`src/rtl/display_mode_ctrl.sv`:
```
// Display-select sequencer: user toggle, reaction-result pre-emption hold and
// optional auto-alternation (compile with AUTO_CYCLE_EN to enable auto-cycle).
module display_mode_ctrl #(
  parameter int DWELL_TICKS = 5,
  parameter int HOLD_TICKS  = 3,
  parameter int CNT_W       = 4
) (
  input  logic clk,
  input  logic rst_n,
  input  logic tick,
  input  logic btn,
  input  logic auto_sw,
  input  logic react_done,
  input  logic pulse_upd,
  output logic mode,
  output logic preempt,
  output logic switch_pulse
);

  typedef enum logic {VIEW, HOLD} state_t;

  localparam logic [CNT_W-1:0] HOLD_LAST = CNT_W'(HOLD_TICKS - 1);

  state_t           state, state_nxt;
  logic             base_sel, base_sel_nxt;
  logic [CNT_W-1:0] hold_cnt, hold_cnt_nxt;
  logic             pulse_seen;
  logic             btn_q;
  logic             btn_edge;
  logic             mode_nxt;

`ifdef AUTO_CYCLE_EN
  localparam logic [CNT_W-1:0] DWELL_LAST = CNT_W'(DWELL_TICKS - 1);
  logic [CNT_W-1:0] dwell_cnt, dwell_cnt_nxt;
`else
  // Without auto-cycle, the switch and the pulse history have no consumer.
  logic unused_auto;
  assign unused_auto = auto_sw ^ pulse_seen;
`endif

  assign btn_edge = btn & ~btn_q;

  // NOTE: every variable assigned here gets a default first so no path leaves
  // it unassigned, which would otherwise infer a latch.
  always_comb begin
    state_nxt     = state;
    base_sel_nxt  = base_sel;
    hold_cnt_nxt  = hold_cnt;
`ifdef AUTO_CYCLE_EN
    dwell_cnt_nxt = dwell_cnt;
`endif
    case (state)
      VIEW: begin
        if (react_done) begin
          state_nxt    = HOLD;
          hold_cnt_nxt = '0;
        end else if (btn_edge) begin
          base_sel_nxt  = ~base_sel;
`ifdef AUTO_CYCLE_EN
          dwell_cnt_nxt = '0;
        end else if (auto_sw && tick) begin
          if (dwell_cnt == DWELL_LAST) begin
            dwell_cnt_nxt = '0;
            // Never auto-switch to the pulse view before any pulse value exists.
            base_sel_nxt  = base_sel ? 1'b0 : pulse_seen;
          end else begin
            dwell_cnt_nxt = dwell_cnt + CNT_W'(1);
          end
`endif
        end
      end
      HOLD: begin
        if (react_done) begin
          hold_cnt_nxt = '0;
        end else if (btn_edge) begin
          state_nxt     = VIEW;
          base_sel_nxt  = 1'b1;
`ifdef AUTO_CYCLE_EN
          dwell_cnt_nxt = '0;
`endif
        end else if (tick) begin
          if (hold_cnt == HOLD_LAST) begin
            state_nxt     = VIEW;
            hold_cnt_nxt  = '0;
`ifdef AUTO_CYCLE_EN
            dwell_cnt_nxt = '0;
`endif
          end else begin
            hold_cnt_nxt = hold_cnt + CNT_W'(1);
          end
        end
      end
      default: state_nxt = VIEW;
    endcase
    mode_nxt = (state_nxt == HOLD) ? 1'b0 : base_sel_nxt;
  end

  // NOTE: sequential state uses non-blocking assignments only, so every
  // register samples the pre-edge values regardless of statement order.
  always_ff @(posedge clk) begin
    if (!rst_n) begin
      state        <= VIEW;
      base_sel     <= 1'b0;
      hold_cnt     <= '0;
      pulse_seen   <= 1'b0;
      btn_q        <= 1'b1;  // a button held through reset yields no edge
      mode         <= 1'b0;
      preempt      <= 1'b0;
      switch_pulse <= 1'b0;
`ifdef AUTO_CYCLE_EN
      dwell_cnt    <= '0;
`endif
    end else begin
      state        <= state_nxt;
      base_sel     <= base_sel_nxt;
      hold_cnt     <= hold_cnt_nxt;
      pulse_seen   <= pulse_seen | pulse_upd;
      btn_q        <= btn;
      mode         <= mode_nxt;
      preempt      <= (state_nxt == HOLD);
      switch_pulse <= (mode_nxt != mode);
`ifdef AUTO_CYCLE_EN
      dwell_cnt    <= dwell_cnt_nxt;
`endif
    end
  end

endmodule

```
`config.mk`:
```
export PLATFORM = ihp-sg13g2
export DESIGN_NAME = display_mode_ctrl
export DESIGN_NICKNAME = d
export VERILOG_FILES = /design/src/rtl/display_mode_ctrl.sv
export SDC_FILE = /design/constraint.sdc
export NUM_CORES = 1
export LEC_CHECK = 0
export ABC_CLOCK_PERIOD_IN_PS = 1110
export BUFFER_PORTS_ARGS = -buffer_cell sg13g2_buf_1
export CAP_MARGIN = 10
export CORE_AREA = 22 22 85 88
export CTS_BUF_LIST = sg13g2_buf_4
export CTS_CLUSTER_SIZE = 8
export DETAILED_ROUTE_END_ITERATION = 16
export DIE_AREA = 0 0 107 110
export HOLD_SLACK_MARGIN = 0.03
export PLACE_DENSITY = 0.42
export REMOVE_ABC_BUFFERS = 1
export SYNTH_ARGS = -nofsm -noshare
export SYNTH_HDL_FRONTEND = slang
export SYNTH_SLANG_ARGS = --single-unit
```
`constraint.sdc`:
```
create_clock -name clk -period 1.11 [get_ports clk]
set_clock_uncertainty 0.2 [all_clocks]
set_input_delay 0 -clock clk [delete_from_list [all_inputs] [get_ports clk]]
set_output_delay 0 -clock clk [all_outputs]
set_load 0.01 [all_outputs]
```
`ihp-sg13g2_excerpts/config.mk`:
```
# Excerpt of ihp-sg13g2/config.mk
# A value set with ?= is a default, which the design's own settings replace.
export DONT_USE_CELLS += \
sg13g2_lgcp_1 \
sg13g2_sighold \
sg13g2_slgcp_1 \
sg13g2_dfrbp_2
export CORE_MARGIN ?= 17.5
export PLACE_DENSITY ?= 0.65
export MIN_ROUTING_LAYER    ?= Metal2
export MAX_ROUTING_LAYER    ?= Metal5
```
`ihp-sg13g2_excerpts/tech.lef`:
```
# Excerpt of ihp-sg13g2/lef/sg13g2_tech.lef
LAYER Metal2
  TYPE ROUTING ;
  DIRECTION VERTICAL ;
  PITCH 0.48 ;
  WIDTH 0.20 ;
END Metal2
LAYER Metal3
  TYPE ROUTING ;
  DIRECTION HORIZONTAL ;
  PITCH 0.42 ;
  WIDTH 0.20 ;
END Metal3
LAYER Metal4
  TYPE ROUTING ;
  DIRECTION VERTICAL ;
  PITCH 0.48 ;
  WIDTH 0.20 ;
END Metal4
LAYER Metal5
  TYPE ROUTING ;
  DIRECTION HORIZONTAL ;
  PITCH 0.42 ;
  WIDTH 0.20 ;
END Metal5
# Excerpt of ihp-sg13g2/lef/sg13g2_stdcell.lef
SITE CoreSite
  CLASS CORE ;
  SIZE 0.48 BY 3.78 ;
END CoreSite
```
`ihp-sg13g2_excerpts/setRC.tcl`:
```
# Excerpt of ihp-sg13g2/setRC.tcl
# kohm/um and pF/um, for estimates until the routed wires are extracted.
set_layer_rc -layer Metal2 -resistance 2.53519E-03 -capacitance 1.69121E-04
set_layer_rc -layer Metal3 -resistance 1.54329E-03 -capacitance 1.82832E-04
set_layer_rc -layer Metal4 -resistance 6.31424E-04 -capacitance 1.66454E-04
set_layer_rc -layer Metal5 -resistance 6.84051E-04 -capacitance 8.57431E-05
set_wire_rc -signal -resistance 2.07259E-03 -capacitance 1.73072E-04
set_wire_rc -clock -resistance 2.48603E-03 -capacitance 1.44812E-04
```
`ihp-sg13g2_excerpts/cells.lib`:
```
/* Parts of the Liberty data used for synthesis and timing (excerpt, values as in the source). It
   holds, for a selection of cell families, the type with the most instances after synthesis of run
   1. Some cells of the worst setup path after synthesis of run 1 are included. Delay tables are
   given for some arcs of that path, cut to the rows and columns near its slews and loads. Of an
   arc's conditions, only those that set its delay on the path are kept. Everything else is left
   out. */
/* ihp-sg13g2/lib/sg13g2_stdcell_typ_1p20V_25C.lib */
library (sg13g2_stdcell_typ_1p20V_25C) {
  delay_model : table_lookup;
  capacitive_load_unit (1,pf);
  leakage_power_unit : "1pW";
  time_unit : "1ns";
  voltage_unit : "1V";
  nom_temperature : 25;
  nom_voltage : 1.2;
  operating_conditions (sg13g2_stdcell_typ_1p20V_25C) {
    process : 1;
    temperature : 25;
    voltage : 1.2;
  }
  lu_table_template (TIMING_DELAY_7x7ds1) {
    variable_1 : input_net_transition;
    variable_2 : total_output_net_capacitance;
  }
  cell (sg13g2_a21oi_1) {
    area : 9.072;
    cell_leakage_power : 114.477;
    pin (Y) {
      direction : "output";
      function : "!((A1*A2)+B1)";
      max_capacitance : 0.3;
    }
    pin (A1) {
      direction : "input";
      capacitance : 0.00301392;
      rise_capacitance : 0.00298592;
      fall_capacitance : 0.00304192;
    }
    pin (A2) {
      direction : "input";
      capacitance : 0.00304949;
      rise_capacitance : 0.00309582;
      fall_capacitance : 0.00300316;
    }
    pin (B1) {
      direction : "input";
      capacitance : 0.00287829;
      rise_capacitance : 0.0029488;
      fall_capacitance : 0.00280779;
    }
  }
  cell (sg13g2_a221oi_1) {
    area : 14.5152;
    pin (Y) {
      direction : "output";
      function : "!((A1*A2)+(B1*B2)+C1)";
      max_capacitance : 0.3;
      timing () {
        related_pin : "B2";
        timing_sense : negative_unate;
        timing_type : combinational;
        when : "(A1 * !A2 * B1 * !C1)";
        cell_rise (TIMING_DELAY_7x7ds1) {
          index_1 ("0.0966, 0.174, 0.3294");
          index_2 ("0.001, 0.0234");
          values ( \
            "0.136267, 0.33759", \
            "0.157489, 0.364341", \
            "0.190059, 0.415989" \
          );
        }
      }
    }
    pin (A1) {
      direction : "input";
      capacitance : 0.00296655;
      rise_capacitance : 0.00294125;
      fall_capacitance : 0.00299185;
    }
    pin (A2) {
      direction : "input";
      capacitance : 0.00300247;
      rise_capacitance : 0.00305076;
      fall_capacitance : 0.00295419;
    }
    pin (B1) {
      direction : "input";
      capacitance : 0.00292453;
      rise_capacitance : 0.00291621;
      fall_capacitance : 0.00293285;
    }
    pin (B2) {
      direction : "input";
      capacitance : 0.00302059;
      rise_capacitance : 0.00308525;
      fall_capacitance : 0.00295594;
    }
    pin (C1) {
      direction : "input";
      capacitance : 0.0028559;
      rise_capacitance : 0.00293337;
      fall_capacitance : 0.00277843;
    }
  }
  cell (sg13g2_dfrbpq_1) {
    area : 48.9888;
    cell_leakage_power : 510.516;
    pin (Q) {
      direction : "output";
      function : "IQ";
      max_capacitance : 0.3;
      timing () {
        related_pin : "CLK";
        timing_sense : non_unate;
        timing_type : rising_edge;
        cell_rise (TIMING_DELAY_7x7ds1) {
          index_1 ("0.0186, 0.0966, 0.174");
          index_2 ("0.001, 0.0234");
          values ( \
            "0.156312, 0.221556", \
            "0.193883, 0.259702", \
            "0.219552, 0.28525" \
          );
        }
      }
    }
    pin (CLK) {
      direction : "input";
      capacitance : 0.00276968;
      rise_capacitance : 0.00296935;
      fall_capacitance : 0.00253673;
    }
    pin (D) {
      direction : "input";
      capacitance : 0.00141962;
      rise_capacitance : 0.00140953;
      fall_capacitance : 0.00142972;
    }
    pin (RESET_B) {
      direction : "input";
      capacitance : 0.00508666;
      rise_capacitance : 0.00509659;
      fall_capacitance : 0.00507838;
    }
    ff (IQ,IQN) {
      clear : "RESET_B'";
      clocked_on : "CLK";
      next_state : "D";
    }
  }
  cell (sg13g2_mux2_1) {
    area : 18.144;
    pin (X) {
      direction : "output";
      function : "(!S*A0)+(S*A1)";
      max_capacitance : 0.3;
      timing () {
        related_pin : "S";
        timing_sense : negative_unate;
        timing_type : combinational;
        when : "(A0 * !A1)";
        cell_fall (TIMING_DELAY_7x7ds1) {
          index_1 ("0.0966, 0.174");
          index_2 ("0.001, 0.0234");
          values ( \
            "0.171992, 0.237997", \
            "0.193266, 0.259153" \
          );
        }
      }
    }
    pin (A0) {
      direction : "input";
      capacitance : 0.00278055;
      rise_capacitance : 0.00282301;
      fall_capacitance : 0.00273808;
    }
    pin (A1) {
      direction : "input";
      capacitance : 0.00288461;
      rise_capacitance : 0.0029269;
      fall_capacitance : 0.00284232;
    }
    pin (S) {
      direction : "input";
      capacitance : 0.00505031;
      rise_capacitance : 0.00509659;
      fall_capacitance : 0.00500403;
    }
  }
  cell (sg13g2_nand4_1) {
    area : 10.8864;
    pin (Y) {
      direction : "output";
      function : "!(A*B*C*D)";
      max_capacitance : 0.3;
      timing () {
        related_pin : "C";
        timing_sense : negative_unate;
        timing_type : combinational;
        cell_fall (TIMING_DELAY_7x7ds1) {
          index_1 ("0.0186, 0.0966");
          index_2 ("0.001, 0.0234, 0.039");
          values ( \
            "0.0791897, 0.257114, 0.379621", \
            "0.10484, 0.287102, 0.410026" \
          );
        }
      }
    }
    pin (A) {
      direction : "input";
      capacitance : 0.00287103;
      rise_capacitance : 0.00290247;
      fall_capacitance : 0.00283958;
    }
    pin (B) {
      direction : "input";
      capacitance : 0.00301034;
      rise_capacitance : 0.00310698;
      fall_capacitance : 0.00291369;
    }
    pin (C) {
      direction : "input";
      capacitance : 0.00302907;
      rise_capacitance : 0.00313842;
      fall_capacitance : 0.00291972;
    }
    pin (D) {
      direction : "input";
      capacitance : 0.00299934;
      rise_capacitance : 0.00312127;
      fall_capacitance : 0.00287742;
    }
  }
  cell (sg13g2_nor2_1) {
    area : 7.2576;
    cell_leakage_power : 82.9235;
    pin (Y) {
      direction : "output";
      function : "!(A+B)";
      max_capacitance : 0.3;
    }
    pin (A) {
      direction : "input";
      capacitance : 0.00304068;
      rise_capacitance : 0.00301218;
      fall_capacitance : 0.00306918;
    }
    pin (B) {
      direction : "input";
      capacitance : 0.00291906;
      rise_capacitance : 0.00299277;
      fall_capacitance : 0.00284534;
    }
  }
  cell (sg13g2_nor2b_2) {
    area : 12.7008;
    pin (Y) {
      direction : "output";
      function : "!(A+!B_N)";
      max_capacitance : 0.6;
      timing () {
        related_pin : "B_N";
        timing_sense : positive_unate;
        timing_type : combinational;
        cell_rise (TIMING_DELAY_7x7ds1) {
          index_1 ("0.0186, 0.0966");
          index_2 ("0.001, 0.0468");
          values ( \
            "0.0785573, 0.213982", \
            "0.116584, 0.252127" \
          );
        }
      }
    }
    pin (A) {
      direction : "input";
      capacitance : 0.00567165;
      rise_capacitance : 0.00582798;
      fall_capacitance : 0.00551533;
    }
    pin (B_N) {
      direction : "input";
      capacitance : 0.00268047;
      rise_capacitance : 0.00272502;
      fall_capacitance : 0.00263592;
    }
  }
}
```
======== Use of the excerpt's cells after synthesis of run 1 ========
instances and area
  cell type                      count  area (um2)
  dfrbpq_1                       9      440.9
  a21oi_1                        7      63.5
  nor2_1                         6      43.5
  nand4_1                        2      21.8
  mux2_1                         1      18.1
  a221oi_1                       1      14.5
  nor2b_2                        1      12.7
  types not in the excerpt (15)  30     284.8
  all cells                      57     899.9

======== Slew, load and delay along the worst setup path after synthesis of run 1 ========
OpenSTA, ideal clock, no wires.
start of the path
  path type ............................... reg-to-reg
  clock arrival at the launching flip-flop .. 0.0000 ns
arc by arc
  cell type  pins      edge in and out  slew at the input (ns)  output load (pF)  arc delay (ns)  output arrival (ns)
  dfrbpq_1   CLK -> Q  rise -> rise     0.0000                  0.0146            0.1868          0.1868
  nor2b_2    B_N -> Y  rise -> rise     0.0692                  0.0092            0.1276          0.3144
  nand4_1    C -> Y    rise -> fall     0.0600                  0.0054            0.1284          0.4428
  a221oi_1   B2 -> Y   fall -> rise     0.0993                  0.0051            0.1739          0.6167
  mux2_1     S -> X    rise -> fall     0.1360                  0.0014            0.1841          0.8008
at the end point
  arrival ................................. 0.8008 ns
  required time ........................... 0.7883 ns
  path slack .............................. -0.0125 ns

==> results of run 1 <==
layer usage:
layer	vias to the layer above	part of all wire, %	track usage (%)
Metal2	182	57	5.392
Metal3	6	40	3.057
Metal4	0	2.7	0
Metal5	-	0	0
Metal1	265	-	-
cells by family after synthesis:
kind of cell    share of synthesized area (%)
mux                                     2.016
buf+inv                                 2.419
simple gates                            28.63
flops                                   48.99
compound gates                          17.13
other cells                            0.8065
cells in the final DEF, fill, tap and decap left out, types with 4 or more instances in the layout:
| cell | instances |
|---|---|
| a21oi_1 | 7 |
| buf_1 | 14 |
| nor2_1 | 6 |
| inv_1 | 5 |
| tiehi | 9 |
| buf_4 | 4 |
| dlygate4sd3_1 | 5 |
| dfrbpq_1 | 8 |
Yosys cell counts, drive strengths merged:
cell	n
dfrbpq	9
a21oi	7
nor2	7
inv	4
nand2b	4
a21o	3
nand2	3
o21ai	3
and2	2
nand3	2
nand4	2
nor3	2
or3	2
a221oi	1
a22oi	1
and3	1
mux2	1
nand3b	1
nor2b	1
tiehi	1
power breakdown:
group          switching [mW]  internal (mW)
Sequential            0.00308          0.446
Clock                  0.0758          0.102
Combinational          0.0293         0.0326
metrics by stage:
step | utilization [%] | setup slack [ns] | TNS, ns
after global placement | 27.17 | 0.0008724 | 0
final | 30.44 | 0.01402 | 0
after CTS | 30.44 | 0.001545 | 0
after global routing | 30.44 | -0.05731 | -0.1328
after floorplan | - | -0.01247 | -0.01247
after detailed placement | 27.17 | -0.01317 | -0.01317
layout make-up:
class | instances | area [um2] | area share (%)
tie cells | 9 | 65.32 | 5.310
flip-flops and latches | 9 | 442.7 | 35.99
repair buffers | 21 | 221.4 | 17.99
inverters | 4 | 21.77 | 1.770
clock inverters | 1 | 5.443 | 0.4425
clock buffers | 3 | 43.55 | 3.540
multi-input cells | 43 | 430.0 | 34.96
sequential cells by signal, summed over array words and instances, names as in the netlist:
signal / count
switch_pulse: 1
btn_q: 1
mode: 1
state: 1
hold_cnt: 4
base_sel: 1
worst reg2reg max path, stage delays in order (launching register included):
cell and delay (ns):
dfrbpq_1 0.18, nor2b_2 0.11, nand4_1 0.12, a221oi_1 0.18
mux2_1 0.19
worst min path at each step:
stage          start     to  cells past startpoint
2_1_floorplan  rst_n  btn_q                      1
3_3_place_gp     btn  btn_q                      2
3_5_place_dp     btn  btn_q                      2
4_1_cts          btn   mode                      4
5_1_grt          btn   mode                      4
6_report         btn   mode                      4
what timing repair did:
| item | CTS | global route |
|---|---|---|
| pin swaps | 2 | 1 |
| endpoints found under the setup margin | 1 | 4 |
| hold endpoints to repair | 9 | 2 |
| gates resized for setup | 1 | 0 |
==> metrics.csv, run 1 <==
stage,metric,value,unit
setup_path,critical path cell sequence,buf_1 > dlygate4sd3_1 > nand4_1 > a221oi_1 > mux2_1,
global_routing,GRT Overall Usage,2.049,%
cts,CTS tree,built,
sta,final setup fails,0,
global_routing,number of global-route vias before repair,451,
setup_path,critical path launch point,tick,
setup_path,Worst R2R End,switch_pulse,
sta,final hold violations,1,
power,Power Density,559.6,nW/um2
setup_path,Worst Path Max Fanout,2,
setup_path,startpoint types,input port,
logic_synthesis,synth top area cells,"dfrbpq_1, a21oi_1, nor2_1",
cts,Post-CTS Setup Inserts,0,
setup_path,arrival time at the worst endpoint,0.95,ns
die,core area,4041,um2
sta,Max Clock Freq,912.4,MHz
logic_synthesis,Synth Instances,57,
cells_and_area,area delta synth->final,36.69,%
setup_path,Worst R2R Start,hold_cnt[1],
sta,Max Slew Vio Count,0,
die,Tapcells,0,
logic_synthesis,Syn Area/Cell,15.79,um2
logic_synthesis,Seq cells post-synth,9,
cells_and_area,Finished Cell Area,1230,um2
cells_and_area,Final #Nets,98,
sta,hold slack,-0.05961,ns
sta,Slew @ Worst Pin,0.2615,ns
setup_path,CP endpoint kind,flop,
setup_path,R2R setup slack,0.02,ns
logic_synthesis,leading area contributor after synthesis,dfrbpq_1,
sta,max-fanout violation count,0,
global_routing,antenna violations before repair,0,
detailed_routing,Detailed Routing Iterations Pass 1,3,
place,Buffers on Ports,7,
global_routing,first-pass GRT wire length,2.476,mm
cells_and_area,layout cell share with drive strength beyond 1,10.00,%
detailed_routing,wire length on Metal2,899,um
setup_path,Top Family by Delay on Critical Path,buffers and inverters,
sta,Slew HR,89.57,%
die,Initial Util,22.27,%
die,placement row count,17,
setup_path,Crit-path slowest cell,dlygate4sd3_1,
logic_synthesis,synthesized area,899.9,um2
cts,H-tree Lvls,1,
setup_path,Crit path required time,0.96,ns
place,Detail Placement HPWL,1.230,mm
sta,unrepaired setup endpoints after global routing,yes,
place,Placer Congestion,0.4636,
place,Area after DPL,1098,um2
cells_and_area,Antenna diodes,0,
detailed_routing,Metal3 WL,630,um
setup_path,slowest cell delay on critical path,0.38,ns
run_status,failing checks,hold timing,
detailed_routing,routed vias,453,
global_routing,grt total ovfl,0,
global_routing,largest net degree at the start of global routing,8,
power,Leakage,176.3,nW
detailed_routing,Remaining DRCs,0,
cts,clock sinks,9,
power,Power Total,0.6884,mW
cts,"CTS clk-pin slew, worst paths",0.04,ns
logic_synthesis,synth unique cells,22,
die,Die ar.,11770,um2
setup_path,worst path bufs/invs,2,
logic_synthesis,share of the synthesized area in the top cell type,48.99,%
sta,min cycle time layout,1.096,ns
cts,root buffer cell,buf_4,
logic_synthesis,"Seq/Total Area, Yosys",48.99,%
setup_path,critical path depth,5,
cells_and_area,filler cell count,292,
setup_path,crit path capture,switch_pulse,
setup_path,Reg2Reg Depth,4,
place,# placed instances,81,
detailed_routing,drt wl/cell,17.48,um
detailed_routing,Detail Route Antenna Nets,0,
logic_synthesis,synth warn,1,
die,I/O pin total,10,
setup_path,Crit Path Class,in2reg,
cts,clock latency on the worst-skew pair,0.16,ns
detailed_routing,vias per inst,5.033,
worst_hold_path,HP Class,in2reg,
detailed_routing,Metal4 wire length,43,um
die,Die X-Extent,107,um
die,Die Height,110,um
cts,Inserted Clock Buffers,3,
flow_run,MaxCap Viol Count,0,
sta,final period utilization,98.74,%
cts,clk buf depth,2,
cts,Post-CTS Hold Fix Bufs,5,
detailed_routing,total routed wirelength,1.573,mm
power,peak supply drop,0.003518,V
cells_and_area,Layout Cells excl Fill,90,
detailed_routing,Initial DRC Count,6,
run_status,status,"complete, but fails checks",
(Power assumes the default switching activity.)
==> run 2, diff against run 1 <==
--- a/config.mk
+++ b/config.mk
@@ -14,7 +14,7 @@
 export DETAILED_ROUTE_END_ITERATION = 16
 export DIE_AREA = 0 0 107 110
 export HOLD_SLACK_MARGIN = 0.03
-export PLACE_DENSITY = 0.42
+export PLACE_DENSITY = 0.48
 export REMOVE_ABC_BUFFERS = 1
 export SYNTH_ARGS = -nofsm -noshare
 export SYNTH_HDL_FRONTEND = slang
==> run 2 against run 1 <==
Compared with the run above:
- the run still ends with hold timing unresolved
- first-iteration DRC count grew to 2.7 times the previous value
- sequential share of layout area is 1.1 points higher
- critical path depth is 1 lower
- die area stayed put
- via count is 0.22% lower
- clock-buffer cell count stayed put
- total power is 1.1% lower
- largest cell class unchanged
- largest power group unchanged
==> metrics.csv, run 2 (same netlist as run 1, synthesis figures left out) <==
stage,metric,value,unit,change
cts,H-tree Lvls,1,,unchanged
setup_path,Worst R2R End,switch_pulse,,
power,combinational fraction of design power,8.0,%,-1.0 points
cts,clock sinks,9,,unchanged
power,Seq pwr share,66.2,%,+1.0 points
global_routing,number of global-route vias before repair,479,,+6.2%
global_routing,antenna violations before repair,0,,unchanged
die,core area,4041,um2,unchanged
detailed_routing,wire length on Metal2,873,um,-2.9%
detailed_routing,total routed wirelength,1.671,mm,+6.2%
cells_and_area,Antenna diodes,0,,unchanged
run_status,status,"complete, but fails checks",,
cells_and_area,max FFs per register,4,,unchanged
setup_path,startpoint types,flop,,
worst_hold_path,worst min-delay path startpoint,btn,,
worst_hold_path,Worst Hold Depth,4,,unchanged
run_status,failing checks,hold timing,,
worst_hold_path,Hold EP,mode,,
detailed_routing,Initial DRC Count,16,,+10
die,I/O pin total,10,,unchanged
power,P_sw,0.1070,mW,-1.1%
power,Leakage,178.3,nW,+1.1%
sta,setup tns final,0,ns,unchanged
die,Die Height,110,um,unchanged
sta,Slew @ Worst Pin,0.1493,ns,-0.1122 ns
cts,CTS tree,built,,
power,Sw Ratio,15.72,%,about the same
global_routing,largest net degree at the start of global routing,7,,-1
power,Power Density,570.3,nW/um2,+1.9%
place,Detail Placement HPWL,1.265,mm,+2.9%
setup_path,Crit path required time,0.96,ns,about the same
sta,hold slack,-0.04793,ns,+0.01169 ns
detailed_routing,Metal3 WL,798,um,+27%
sta,final hold violations,3,,+2
cells_and_area,"commonest non-fill, non-tap cell in the layout",buf_1,,
power,clock share of power,25.8,%,about the same
sta,min cycle time layout,1.097,ns,+0.001351 ns
flow_run,MaxCap Viol Count,0,,unchanged
cts,root buffer cell,buf_4,,
power,internal power,0.5737,mW,-1.1%
cells_and_area,"leading cell types in the layout, fill and taps excluded","buf_1, tiehi, dfrbpq_1, nor2_1",,
setup_path,Worst Path Max Fanout,4,,+2
place,Placer Congestion,0.4652,,+0.35%
sta,final setup fails,0,,unchanged
detailed_routing,Detailed Routing Iterations Pass 1,3,,unchanged
die,Die X-Extent,107,um,unchanged
sta,max-fanout violation count,0,,unchanged
setup_path,Crit Path Class,reg2reg,,
global_routing,GRT Overall Usage,2.219,%,+0.17 points
detailed_routing,Detail Route Antenna Nets,0,,unchanged
die,Initial Util,22.27,%,unchanged
cells_and_area,register with the most flip-flops,hold_cnt,,
detailed_routing,drt wl/cell,18.99,um,+8.6%
detailed_routing,Metal4 wire length,0,um,-100%
cells_and_area,layout cell share with drive strength beyond 1,11.36,%,+1.4 points
die,Tapcells,0,,unchanged
sta,final period utilization,98.86,%,+0.12 points
cts,clock latency on the worst-skew pair,0.17,ns,about the same
sta,unrepaired setup endpoints after global routing,yes,,
cells_and_area,area delta synth->final,32.66,%,
global_routing,first-pass GRT wire length,2.779,mm,+12%
sta,Max Slew Vio Count,0,,unchanged
setup_path,CP endpoint kind,flop,,
cts,clk buf depth,2,,unchanged
cts,Inserted Clock Buffers,3,,unchanged
setup_path,Worst R2R Start,btn_q,,
detailed_routing,Remaining DRCs,0,,unchanged
cts,Post-CTS Hold Fix Bufs,4,,-1
setup_path,R2R setup slack,0.01,ns,about the same
die,placement row count,17,,unchanged
place,Buffers on Ports,7,,unchanged
cts,"CTS clk-pin slew, worst paths",0.04,ns,about the same
setup_path,arrival time at the worst endpoint,0.95,ns,about the same
die,Die ar.,11770,um2,unchanged
global_routing,grt total ovfl,0,,unchanged
sta,Max Clock Freq,911.3,MHz,-0.12%
power,peak supply drop,0.003534,V,+0.45%
worst_hold_path,HP Class,in2reg,,
detailed_routing,routed vias,452,,-0.22%
cells_and_area,Final #Nets,96,,-2.0%
sta,Slew HR,94.05,%,+4.5 points
setup_path,Reg2Reg Depth,4,,unchanged
detailed_routing,vias per inst,5.136,,+2.0%
run 2: changes by cell type in the layout (fill, tap and decap cells not counted):
cell           change
buf_4              -1
buf_8              -1
dlygate4sd2_1      +1
buf_2              +1
a21oi_1            -2
dlygate4sd3_1      -2
a21oi_2            +2
run 2: worst max-delay path, stage by stage, from the launching register on:
cell and delay [ns]:
dfrbpq_1 0.17, nand2b_2 0.12, a21o_1 0.14, a221oi_1 0.16, mux2_1 0.19
run 2: worst max-delay path by stage:
stage | startpoint | cells after the start | to
4_1_cts | btn_q | 4 | switch_pulse
2_1_floorplan | hold_cnt[1] | 4 | switch_pulse
3_5_place_dp | hold_cnt[1] | 4 | switch_pulse
6_report | btn_q | 4 | switch_pulse
3_3_place_gp | hold_cnt[1] | 4 | switch_pulse
5_1_grt | hold_cnt[1] | 4 | switch_pulse
run 2: area by class of cell:
cell class | instances | area [um2]
Clock buffer | 3 | 43.55
Timing Repair Buffer | 19 | 174.2
Multi-Input combinational cell | 43 | 440.9
Fill cell | 291 | 2847
Inverter | 4 | 21.77
Sequential cell | 9 | 442.7
Clock inverter | 1 | 5.443
Tie cell | 9 | 65.32
run 2: power by group through the flow:
stage | sequential (mW) | combinational, mW | clock, mW
2_1_floorplan | 0.455 | 0.0258 | 0
3_3_place_gp | 0.454 | 0.0444 | 0
3_5_place_dp | 0.454 | 0.0449 | 0
4_1_cts | 0.449 | 0.0544 | 0.185
5_1_grt | 0.450 | 0.0613 | 0.200
6_report | 0.451 | 0.0545 | 0.176
run 2: through the flow:
stage	cells	cell area, um2	power (mW)	worst slack, ns	utilization [%]
final	88	1194	0.6809	0.01267	29.55
after global routing	88	1194	0.7115	-0.09800	29.55
after floorplan	65	958.0	0.4809	-0.01247	-
after CTS	88	1188	0.6888	0.001570	29.41
after global placement	80	1069	0.4988	0.005022	26.45
after detailed placement	80	1069	0.4993	-0.006523	26.45
run 2: what timing repair did:
action                                 4_1_cts  5_1_grt
pin swaps                                    2        0
endpoints found under the hold margin        9        4
setup endpoints to repair                    3        4
setup buffers                                0        0
resized for setup                            1        3
run 2: routing by layer:
metal	up-vias	track usage (%)	share of wire, %
Metal1	260	-	-
Metal3	0	3.567	48
Metal2	192	5.515	52
Metal5	-	0	0
Metal4	0	0	0
==> run 3, diff against run 2 <==
--- a/config.mk
+++ b/config.mk
@@ -5,6 +5,7 @@
 export SDC_FILE = /design/constraint.sdc
 export NUM_CORES = 1
 export LEC_CHECK = 0
+export ABC_AREA = 1
 export ABC_CLOCK_PERIOD_IN_PS = 1110
 export BUFFER_PORTS_ARGS = -buffer_cell sg13g2_buf_1
 export CAP_MARGIN = 10
==> run 3 against run 2 <==
Compared with the run above:
- clock power is 2% higher
- critical path type is now in2reg
- maximum frequency grew 4.9%
- global-route usage is 0.24 points lower
- the flow now finishes without violations
- synthesized cell count is 1.8% higher
- final cell count down 6.8%
- setup slack improved by 0.051 ns
- die area unchanged
- non-clock buffer count decreased by 7
==> metrics.csv, run 3 <==
stage,metric,value,unit,change
place,Detail Placement HPWL,1.094,mm,-14%
power,Leakage,183.5,nW,+2.9%
sta,Max Clock Freq,956.0,MHz,+4.9%
detailed_routing,Detailed Routing Iterations Pass 1,3,,unchanged
cells_and_area,register with the most flip-flops,hold_cnt,,
place,# placed instances,75,,-6.3%
die,Tapcells,0,,unchanged
cells_and_area,filler cell count,291,,unchanged
die,placement row count,17,,unchanged
cts,Inserted Clock Buffers,3,,unchanged
detailed_routing,total routed wirelength,1.368,mm,-18%
cts,clk buf depth,2,,unchanged
cells_and_area,Antenna diodes,0,,unchanged
global_routing,first-pass GRT wire length,2.512,mm,-9.6%
die,I/O pin total,10,,unchanged
cells_and_area,"leading cell types in the layout, fill and taps excluded","nand2_1, dfrbpq_1, tiehi, inv_1, buf_1",,
power,Power Total,0.6834,mW,+0.37%
die,Die ar.,11770,um2,unchanged
detailed_routing,vias per inst,4.683,,-8.8%
setup_path,CP endpoint kind,flop,,
logic_synthesis,synthesized area,896.3,um2,-0.40%
power,Power Density,600.7,nW/um2,+5.3%
cells_and_area,Final Core Density,28.15,%,-1.4 points
cts,CTS tree,built,,
logic_synthesis,leading area contributor after synthesis,dfrbpq_1,,
detailed_routing,Detail Route Antenna Nets,0,,unchanged
logic_synthesis,"Seq/Total Area, Yosys",49.19,%,+0.20 points
sta,Slew @ Worst Pin,0.1586,ns,+0.009388 ns
cells_and_area,layout cell share with drive strength beyond 1,20.73,%,+9.4 points
global_routing,GRT Overall Usage,1.977,%,-0.24 points
power,peak supply drop,0.002511,V,-29%
die,Die X-Extent,107,um,unchanged
setup_path,Crit path required time,0.96,ns,about the same
logic_synthesis,synth warn,1,,unchanged
sta,Slew HR,93.67,%,-0.37 points
detailed_routing,Remaining DRCs,0,,unchanged
flow_run,MaxCap Viol Count,0,,unchanged
cts,clock latency on the worst-skew pair,0.17,ns,about the same
global_routing,number of global-route vias before repair,440,,-8.1%
die,Initial Util,22.18,%,-0.090 points
logic_synthesis,Syn Area/Cell,15.45,um2,-2.1%
cts,Post-CTS Setup Inserts,0,,unchanged
logic_synthesis,synth unique cells,20,,-9.1%
run_status,status,"finished, final reports clean",,
setup_path,Worst Path Max Fanout,4,,unchanged
cts,root buffer cell,buf_4,,
logic_synthesis,compound-gate portion of the synthesized area,9.919,%,-7.2 points
sta,final setup fails,0,,unchanged
sta,min cycle time layout,1.046,ns,-0.05127 ns
cells_and_area,area delta synth->final,26.92,%,
logic_synthesis,share of the synthesized area in the top cell type,49.19,%,+0.20 points
sta,fin worst setup slack,0.06394,ns,+0.05127 ns
sta,unrepaired setup endpoints after global routing,no,,
setup_path,startpoint types,input port,,
sta,final hold violations,0,,-3
global_routing,largest net degree at the start of global routing,7,,unchanged
logic_synthesis,XOR/XNOR share of the synthesized area,4.858,%,+4.9 points
sta,final period utilization,94.24,%,-4.6 points
sta,Max Slew Vio Count,0,,unchanged
cells_and_area,max FFs per register,4,,unchanged
die,core area,4041,um2,unchanged
logic_synthesis,cell with the most instances after synthesis,nand2_1,,
cts,H-tree Lvls,1,,unchanged
die,Die Height,110,um,unchanged
place,Placer Congestion,0.4651,,about the same
logic_synthesis,largest family of logic cells by synthesized area,simple AND/OR/NAND/NOR gates,,
global_routing,grt total ovfl,0,,unchanged
worst_hold_path,HP Class,in2reg,,
detailed_routing,routed vias,384,,-15%
logic_synthesis,Post-synth top flop,dfrbpq_1,,
logic_synthesis,mux share of post-synthesis cell area,0,%,-2.0 points
cells_and_area,Layout Cells excl Fill,82,,-6.8%
detailed_routing,Initial DRC Count,11,,-5
logic_synthesis,Seq cells post-synth,9,,unchanged
place,Buffers on Ports,7,,unchanged
setup_path,arrival time at the worst endpoint,0.90,ns,-0.05 ns
sta,max-fanout violation count,0,,unchanged
global_routing,antenna violations before repair,0,,unchanged
cts,clock sinks,9,,unchanged
logic_synthesis,Post-synth top cells,"nand2_1, dfrbpq_1, inv_1",,
logic_synthesis,simple-gate share of the synthesized area,29.55,%,+0.92 points
sta,setup tns final,0,ns,unchanged
cells_and_area,Final #Nets,90,,-6.3%
detailed_routing,drt wl/cell,16.68,um,-12%
cts,"CTS clk-pin slew, worst paths",0.04,ns,about the same
place,Place WS,0.09376,ns,+0.1003 ns
logic_synthesis,synth top area cells,"dfrbpq_1, nand2_1, a21oi_2",,
setup_path,Crit Path Class,in2reg,,
logic_synthesis,Synth Instances,58,,+1.8%
==> run 3: final cells by class <==
cell class                 count  area [um2]  share of cell area, %
tie                            9       65.32                  5.742
clock inverter                 1       5.443                 0.4785
sequential                     9       440.9                  38.76
multi-input combinational     40       401.0                  35.25
clock buffer                   3       43.55                  3.828
inverter                       8       50.80                  4.466
timing repair buffer          12       130.6                  11.48
==> run 3: worst max-delay path, stage by stage <==
cell and delay (ns):
dlygate4sd3_1 0.34, buf_1 0.11, nand2_1 0.07, dlygate4sd3_1 0.38
==> run 3: worst paths after layout <==
check,startpoint,endpoint,slack [ns],cells past startpoint
worst max-delay path,rst_n,btn_q,0.06,4
worst min-delay path,react_done,hold_cnt[2],0.04,3
worst max register to register,hold_cnt[1],hold_cnt[3],0.09,5
worst min register to register,base_sel,base_sel,0.14,2
==> run 3: through the flow <==
step	cell area, um2	hold slack (ns)
floorplan	954.4	-0.1310
finish	1138	0.04036
CTS	1150	0.1401
global placement	1020	-0.0001396
detailed placement	1020	0.01064
global route	1138	0.07309
==> run 3: repair_timing <==
action	CTS	global route
endpoints found under the setup margin	0	3
gates resized for setup	0	2
hold buffers	5	0
hold endpoints to repair	9	0
==> run 3: routing by layer <==
layer	track usage [%]	up-vias	wire length [um]
Metal1	-	228	-
Metal2	4.739	154	737
Metal3	3.312	2	626
Metal4	0	0	4
Metal5	0	-	0
==> run 3: where the power goes <==
| part | internal (mW) | switching, mW | total (mW) |
|---|---|---|---|
| clock | 0.102 | 0.0784 | 0.180 |
| combinational | 0.0231 | 0.0291 | 0.0523 |
| sequential | 0.446 | 0.00451 | 0.451 |
| total | 0.571 | 0.112 | 0.683 |
==> run 3: cells by family after synthesis <==
family / Yosys count
buffers and inverters: 8
xor gates and xnor gates: 3
other: 1
DFF: 9
and+or+nand+nor: 29
AOI/OAI and AO/OA: 8
